[config.mk]
export PLATFORM = asap7
export DESIGN_NAME = serial_frame_rx
export DESIGN_NICKNAME = d
export VERILOG_FILES = /design/src/rtl/serial_frame_rx.sv
export SDC_FILE = /design/constraint.sdc
export NUM_CORES = 1
export LEC_CHECK = 0
export BUFFER_PORTS_ARGS = -buffer_cell BUFx4_ASAP7_75t_R
export CAP_MARGIN = 30
export CORE_AREA = 0.5 0.5 6.9 7.1
export CORNER = BC
export CTS_CLUSTER_SIZE = 20
export DETAILED_ROUTE_END_ITERATION = 7
export DIE_AREA = 0 0 7.4 7.6
export HOLD_SLACK_MARGIN = 2.0
export PLACE_DENSITY = 0.7
export SETUP_SLACK_MARGIN = 5.0
export SLEW_MARGIN = 20
export SYNTH_ARGS = -nofsm -noshare
export SYNTH_HDL_FRONTEND = slang
export SYNTH_SLANG_ARGS = --single-unit
[constraint.sdc]
# times in ps, capacitances in fF
create_clock -name clk -period 220 [get_ports clk]
set_clock_uncertainty 20 [all_clocks]
set_input_delay 22 -clock clk [delete_from_list [all_inputs] [get_ports clk]]
set_output_delay 22 -clock clk [all_outputs]
set_load 1 [all_outputs]
[src/rtl/serial_frame_rx.sv]
// ---------------------------------------------------------------------------
// serial_frame_rx
//   Serial-to-parallel frame receiver. Waits for a start bit (sin=0) on a
//   bit strobe, shifts in WIDTH data bits LSB-first or MSB-first, checks the
//   stop bit and presents the word on dout with a one-cycle dout_valid pulse.
//   A bad stop bit pulses frame_err and parks the receiver in BREAK until the
//   line returns high.
//
//   Optional feature macro: SERIAL_FRAME_RX_PARITY_EN
//     When defined, an even-parity bit follows the data bits. A mismatch
//     pulses parity_err on the stop-bit edge. When undefined, parity_err is
//     tied to 0.
//
// Ports
//   clk        in   system clock, rising edge
//   rst_n      in   asynchronous active-low reset
//   en         in   bit strobe; sin is sampled only when en=1
//   sin        in   serial data, idles high
//   msb_first  in   bit order, captured at start-bit detection
//   dout       out  last correctly framed word
//   dout_valid out  one-cycle pulse when dout updates
//   frame_err  out  one-cycle pulse on a bad stop bit
//   parity_err out  one-cycle pulse on parity mismatch (0 without the macro)
//   busy       out  high whenever the receiver is not idle
// ---------------------------------------------------------------------------
module serial_frame_rx #(
  parameter int WIDTH = 8
) (
  input  logic             clk,
  input  logic             rst_n,
  input  logic             en,
  input  logic             sin,
  input  logic             msb_first,
  output logic [WIDTH-1:0] dout,
  output logic             dout_valid,
  output logic             frame_err,
  output logic             parity_err,
  output logic             busy
);

  localparam int CW = $clog2(WIDTH) + 1;

  typedef enum logic [2:0] {
    S_IDLE   = 3'd0,
    S_DATA   = 3'd1,
    S_PARITY = 3'd2,
    S_STOP   = 3'd3,
    S_BREAK  = 3'd4
  } state_e;

  state_e           state_q, state_d;
  logic [WIDTH-1:0] shreg_q, shreg_d;
  logic [CW-1:0]    cnt_q, cnt_d;
  logic             dir_q, dir_d;
  logic [WIDTH-1:0] dout_q, dout_d;
  logic             dout_valid_q, dout_valid_d;
  logic             frame_err_q, frame_err_d;
`ifdef SERIAL_FRAME_RX_PARITY_EN
  logic             par_q, par_d;
  logic             parity_err_q, parity_err_d;
`endif

  always_comb begin
    state_d      = state_q;
    shreg_d      = shreg_q;
    cnt_d        = cnt_q;
    dir_d        = dir_q;
    dout_d       = dout_q;
    dout_valid_d = 1'b0;
    frame_err_d  = 1'b0;
`ifdef SERIAL_FRAME_RX_PARITY_EN
    par_d        = par_q;
    parity_err_d = 1'b0;
`endif

    if (en) begin
      unique case (state_q)
        S_IDLE: begin
          if (!sin) begin
            state_d = S_DATA;
            cnt_d   = '0;
            dir_d   = msb_first;
          end
        end

        S_DATA: begin
          if (dir_q)
            shreg_d = {shreg_q[WIDTH-2:0], sin};
          else
            shreg_d = {sin, shreg_q[WIDTH-1:1]};
          cnt_d = cnt_q + 1'b1;
          // cnt_q still holds the count before this bit, so WIDTH-1 marks
          // the last data bit of the frame.
          if (cnt_q == CW'(WIDTH - 1)) begin
`ifdef SERIAL_FRAME_RX_PARITY_EN
            state_d = S_PARITY;
`else
            state_d = S_STOP;
`endif
          end
        end

`ifdef SERIAL_FRAME_RX_PARITY_EN
        S_PARITY: begin
          par_d   = sin;
          state_d = S_STOP;
        end
`endif

        S_STOP: begin
`ifdef SERIAL_FRAME_RX_PARITY_EN
          // Even parity: parity bit together with data must XOR to 0.
          parity_err_d = par_q ^ (^shreg_q);
`endif
          if (sin) begin
            dout_d       = shreg_q;
            dout_valid_d = 1'b1;
            state_d      = S_IDLE;
          end else begin
            frame_err_d = 1'b1;
            state_d     = S_BREAK;
          end
        end

        S_BREAK: begin
          // The high sample that ends the break is consumed here, so it can
          // never be mistaken for part of the next frame.
          if (sin) state_d = S_IDLE;
        end

        default: state_d = S_IDLE;
      endcase
    end
  end

  always_ff @(posedge clk or negedge rst_n) begin
    if (!rst_n) begin
      state_q      <= S_IDLE;
      shreg_q      <= '0;
      cnt_q        <= '0;
      dir_q        <= 1'b0;
      dout_q       <= '0;
      dout_valid_q <= 1'b0;
      frame_err_q  <= 1'b0;
`ifdef SERIAL_FRAME_RX_PARITY_EN
      par_q        <= 1'b0;
      parity_err_q <= 1'b0;
`endif
    end else begin
      state_q      <= state_d;
      shreg_q      <= shreg_d;
      cnt_q        <= cnt_d;
      dir_q        <= dir_d;
      dout_q       <= dout_d;
      dout_valid_q <= dout_valid_d;
      frame_err_q  <= frame_err_d;
`ifdef SERIAL_FRAME_RX_PARITY_EN
      par_q        <= par_d;
      parity_err_q <= parity_err_d;
`endif
    end
  end

  assign dout       = dout_q;
  assign dout_valid = dout_valid_q;
  assign frame_err  = frame_err_q;
  assign busy       = (state_q != S_IDLE);
`ifdef SERIAL_FRAME_RX_PARITY_EN
  assign parity_err = parity_err_q;
`else
  assign parity_err = 1'b0;
`endif

endmodule

==> impl_metrics.yaml, run 1 <==
clock_network:
  max-clock-path-buffers: 2
  clk_transition_reported_paths_ps: 31
  cts_setup_buffers: 0
  cts.root.buffer_cell: "BUFx2"
  htreeDepth: 1
  insertion_delay_of_the_later_clocked_pin_in_the_worst_skew_pair_ps: 37
  clkSinkCount: 26
  tritoncts_clock_tree: "built"
  cts_made_buffers: 3
  ctsResizeCount: 0
power:
  clock_power_share_pct: 8.3
  p_sw_share_pct: 36.7
  worst_vdd_ir_mv: 5.93
  total_switching_power_uw: 308
  pwr-share-comb_pct: 49.0
  power.static_leakage_nw: 10.6
  power.density_nw_per_um2: 35200
  power_report.internal_total_uw: 531
  power.sequential.fraction_pct: 42.7
outcome:
  result_of_the_run: "finished, final reports clean"
critical_path:
  timing.critical_path.max_delay_family: "flip-flops"
  timing.reg2reg.worst_path_depth: 3
  worst-setup-path-type: "reg2reg"
  crit_fanout: 17
  critical_path_endpoint_category: "flip-flop"
  worstSetupPathDepth: 3
  critical_path.slowest_cell: "DFFASRHQNx1"
  crit_path_start_kind: "flip-flop"
  data_required_time_at_the_worst_endpoint_ps: 225
  cp_num_buf_inv: 1
  critical_path_arrival_ps: 201
  cell_by_cell_listing_of_the_critical_path: "INVx4 > AND5x2 > OA21x2"
  slowest_delay_ps: 67
yosys:
  synth.ff_latch_count: 26
  seq_area_frac_synth_pct: 50.4
  mappedNetlistArea_sq_um: 19.6
  ys_types: 25
  synth_warnings: 1
  synth_instances: 133
  avgSynthCellArea_sq_um: 0.147
timing:
  tightest_slew_ps: 91.9
  slew-limit-headroom_pct: 71.3
  slew_viol_final: 0
  fin_crit_sh_pct: 89.2
  unrepaired_setup_endpoints_after_global_routing: "false"
  finalCriticalPeriod_ps: 196
  timing.fmax_mhz: 5100
  final_setup_violation_count: 0
  hold_viol_final: 0
  setup_tns_ps: 0
layout:
  num-nets-final: 189
  post_route_cells_drive_above_1_share_pct: 31.9
  flow.area_growth_from_synthesis_pct: 21.8
  finish.instance_area_sq_um: 23.8
  num-fill-cells: 237
  layout.cells.most_common_list: "DFFASRHQNx1, TIEHIx1, INVx1"
  n_antenna_cell: 0
  final_core_utilization_pct: 58.2
global_routing:
  grt_pass1_wl_um: 520
  grt_pass1_vias: 1247
  grt_util_all_layers_pct: 7.36
  grt_max_degree: 27
  grt_overflow: 0
placement:
  port-buffer-count: 15
  gp_congestion: 0.480
  placedInstanceArea_sq_um: 22.9
  place.detailed.hpwl_um: 209
min_path:
  hold_depth: 4
  hp-class: "in2reg"
drt:
  vias: 1266
  dr.pass1.iters: 2
  finalWirelength_um: 282
  ant_nets: 0
  wire_per_inst_um: 1.23
  drcViolationCount: 0
  initialDrtViolationCount: 24
  routed_via_density: 5.50
floorplan:
  floorplan.die.width_um: 7.40
  chipHeight_um: 7.60
  core_sq_um: 40.9
  initial_core_util_pct: 47.8
  num_rows: 24
  die_outline_area_sq_um: 56.2
  io_pins: 17
run:
  max_cap_viol: 0
==> Yosys cell counts <==
| master | count | area (sq um) |
|---|---|---|
| AND4x2 | 1 | 0.117 |
| OAI21x1 | 2 | 0.233 |
| OR3x1 | 5 | 0.437 |
| BUFx6f | 1 | 0.146 |
| INVx2 | 1 | 0.0583 |
| OR5x1 | 1 | 0.117 |
| AND5x2 | 1 | 0.292 |
| INVx1 | 23 | 1.01 |
| AND5x1 | 1 | 0.117 |
| OR4x1 | 1 | 0.102 |
| AO21x1 | 14 | 1.22 |
| AOI211x1 | 5 | 0.875 |
| OR2x2 | 1 | 0.0875 |
| DFFASRHQNx1 | 26 | 9.86 |
| AND2x2 | 9 | 0.787 |
| NAND2x2 | 1 | 0.146 |
| OA21x2 | 14 | 1.43 |
| TIEHIx1 | 1 | 0.0437 |
| BUFx12f | 2 | 0.525 |
| NAND2x1 | 15 | 1.31 |
| AOI21x1 | 1 | 0.117 |
| TIELOx1 | 1 | 0.0437 |
| BUFx2 | 2 | 0.146 |
| NOR2x1 | 3 | 0.262 |
| INVx4 | 1 | 0.0875 |
==> worst reg2reg max path, delay by kind of cell (launching register included) <==
kind / cells / stage delay (ps)
buffers and inverters: 1 / 15
and+or+nand+nor: 1 / 53
DFF: 1 / 67
AOI/OAI and AO/OA: 1 / 30
==> routing by layer <==
metal  global-route usage [%]  wire (um)
M2                       17.3        110
M3                       14.8        151
M4                       1.73         14
M5                       2.12          6
M6                          0          0
M7                          0          0
==> what timing repair did <==
action / CTS / global route
endpoints found under the hold margin: 33 / 0
setup endpoints to repair: 0 / 0
hold buffers: 9 / 0
==> area by class of cell <==
cell class / count / area, sq um / share of cell area, %
timing repair buffer: 26 / 2.36 / 9.91
tie: 27 / 1.18 / 4.96
inverter: 25 / 1.15 / 4.83
multi-input combinational: 75 / 7.65 / 32.1
sequential: 26 / 9.86 / 41.4
clock buffer: 3 / 0.219 / 0.918
tap: 48 / 1.40 / 5.88
==> cells by family (layout without fill, tap and decap cells) <==
logic type             count (synthesis)  count (layout)  share of synthesized area [%]
AND/OR/NAND/NOR                       39              39                           19.3
other                                  2              27                          0.447
flip-flops                            26              26                           50.4
buffers and inverters                 30              54                           10.1
AO/OA/AOI/OAI                         36              36                           19.8
==> flip-flops by register name, summed over array words and instances (netlist names) <==
register / count
dout: 8
state_q: 3
frame_err: 1
dout_valid: 1
dir_q: 1
shreg_q: 8
cnt_q: 4
==> through the flow <==
step / worst slack (ps) / hold slack [ps] / total power, mW / cells
global placement: 31.5 / 11.2 / 0.764 / 218
floorplan: 37.3 / -14.9 / 0.696 / 158
CTS: 24.3 / 3.49 / 0.843 / 230
global route: 19.2 / 2.34 / 0.872 / 230
detailed placement: 30.7 / 11.2 / 0.771 / 218
finish: 23.8 / 3.79 / 0.839 / 230
==> power groups by stage <==
stage	logic, mW	clock network (mW)	registers (mW)
2_1_floorplan	0.339	0	0.357
3_3_place_gp	0.400	0	0.364
3_5_place_dp	0.406	0	0.365
4_1_cts	0.413	0.0709	0.359
5_1_grt	0.433	0.0748	0.365
6_report	0.411	0.0697	0.359
==> final timing paths <==
kind | from | slack (ps) | endpoint
setup / recovery | state_q[0] | 24 | dout[6]
hold / removal | sin | 4 | frame_err
setup reg to reg | state_q[0] | 24 | dout[6]
hold reg to reg | cnt_q[3] | 18 | cnt_q[3]
max in group asynchronous | rst_n | 144 | state_q[1]
min in group asynchronous | rst_n | 9 | cnt_q[1]
Power figures use the tool's default switching activity.
==> inputs of run 2 (changes only) <==
- CORE_AREA: 0.5 0.5 6.9 7.1 -> 0.5 0.5 5.4 9.1
- DIE_AREA: 0 0 7.4 7.6 -> 0 0 5.9 9.6
- PLACE_DENSITY: 0.7 -> 0.69
==> impl_metrics.yaml, run 2 (synthesis gave the netlist of run 1 again) <==
drt:
  vias: 1254
  dr.pass1.iters: 3
  ant_nets: 0
  finalWirelength_um: 304
  initialDrtViolationCount: 25
  routed_via_density: 5.10
  drcViolationCount: 0
  wire_per_inst_um: 1.24
clock_network:
  htreeDepth: 1
  cts.root.buffer_cell: "BUFx2"
  clk_transition_reported_paths_ps: 32
  cts_made_buffers: 3
  ctsResizeCount: 0
  clkSinkCount: 26
  insertion_delay_of_the_later_clocked_pin_in_the_worst_skew_pair_ps: 37
  max-clock-path-buffers: 2
  tritoncts_clock_tree: "built"
layout:
  num-fill-cells: 240
  n_antenna_cell: 0
  flow.area_growth_from_synthesis_pct: 25.1
  fin_cells: 246
  layout.cells.most_common_list: "DFFASRHQNx1, TIEHIx1, INVx1"
  post_route_cells_drive_above_1_share_pct: 32.6
  num-nets-final: 190
  layout.area.seq_sq_um: 9.86
  multi_input_area_sq_um: 7.65
power:
  total_switching_power_uw: 311
  power.density_nw_per_um2: 35300
  worst_vdd_ir_mv: 11.8
  clock_power_share_pct: 10.6
  power.sequential.fraction_pct: 41.8
  power_report.internal_total_uw: 552
  power_uw: 863
  p_sw_share_pct: 36.0
  pwr-share-comb_pct: 47.6
  power.static_leakage_nw: 10.8
floorplan:
  num_rows: 31
  io_pins: 17
  chipHeight_um: 9.60
  initial_core_util_pct: 48.1
  floorplan.die.width_um: 5.90
  core_sq_um: 40.7
  die_outline_area_sq_um: 56.6
placement:
  gp_congestion: 0.525
  port-buffer-count: 15
  place.detailed.instances: 232
  place.detailed.hpwl_um: 234
  place_worst_setup_slack_ps: 29.7
critical_path:
  critical_path.slowest_cell: "DFFASRHQNx1"
  slowest_delay_ps: 67
  critical_path_endpoint_category: "flip-flop"
  data_required_time_at_the_worst_endpoint_ps: 224
  timing.critical_path.max_delay_family: "flip-flops"
  critical_path_arrival_ps: 203
  timing.reg2reg.setup_slack_ps: 22
  cp_num_buf_inv: 1
  cell_by_cell_listing_of_the_critical_path: "INVx4 > AND5x2 > OA21x2"
  worst-setup-path-type: "reg2reg"
  crit_path_start_kind: "flip-flop"
  crit_fanout: 17
timing:
  unrepaired_setup_endpoints_after_global_routing: "false"
  postLayoutSetupSlackWorst_ps: 21.6
  finalCriticalPeriod_ps: 198
  timing.fmax_mhz: 5040
  slew_viol_final: 0
  setup_tns_ps: 0
  final_setup_violation_count: 0
  slew-limit-headroom_pct: 74.1
  worst_hold_slack_ps: 3.92
  hold_viol_final: 0
  fin_crit_sh_pct: 90.2
  tightest_slew_ps: 83.0
outcome:
  result_of_the_run: "finished, final reports clean"
global_routing:
  grt_pass1_vias: 1235
  grt_max_degree: 27
  grt_pass1_wl_um: 518
  grt_overflow: 0
  grt_util_all_layers_pct: 7.28
min_path:
  hp-class: "in2reg"
run:
  max_cap_viol: 0
run 2: changes by cell type in the layout (fill, tap and decap cells not counted):
cell,delta
BUFx8,+1
BUFx2,+1
run 2: per-stage QoR:
step / cell area (sq um) / utilization, %
final: 24.5 / 60.2
after floorplan: 20.7 / -
after detailed placement: 23.4 / 57.4
after global routing: 24.5 / 60.2
after CTS: 24.4 / 60.0
after global placement: 23.4 / 57.4
run 2: worst paths after layout:
path / start / endpoint / cells after the start
max: state_q[0] / dout[6] / 3
min: en / state_q[0] / 4
max reg2reg: state_q[0] / dout[6] / 3
min reg2reg: cnt_q[3] / cnt_q[3] / 1
max in group asynchronous: rst_n / dout[1] / 4
min in group asynchronous: rst_n / dout[7] / 4
run 2: cell type report:
class                      instances  area share [%]
timing repair buffer              27            9.95
inverter                          25            4.71
multi-input combinational         75            31.3
tap                               62            7.39
sequential                        26            40.3
tie                               27            4.82
clock buffer                       4            1.61
run 2: worst reg2reg max path, stage delays in order, from the launching register on:
cell,delay (ps)
DFFASRHQNx1,67
INVx4,15
AND5x2,53
OA21x2,30
run 2: what timing repair did:
action | in CTS | in global routing
hold buffers | 9 | 1
hold endpoints to repair | 33 | 1
setup buffers | 0 | 0
run 2: metal layers:
layer | vias to the layer above | routed length, um | track usage (%)
M1 | 500 | - | -
M2 | 701 | 99 | 13.4
M3 | 43 | 186 | 17.6
M4 | 10 | 11 | 1.21
M5 | 0 | 7 | 2.65
M6 | 0 | 0 | 0
M7 | - | 0 | 0
run 2: power by group through the flow:
| stage | combinational (mW) | sequential [mW] | clock [mW] |
|---|---|---|---|
| 2_1_floorplan | 0.339 | 0.357 | 0 |
| 3_3_place_gp | 0.402 | 0.365 | 0 |
| 3_5_place_dp | 0.407 | 0.367 | 0 |
| 4_1_cts | 0.413 | 0.361 | 0.0926 |
| 5_1_grt | 0.431 | 0.367 | 0.0976 |
| 6_report | 0.411 | 0.361 | 0.0912 |
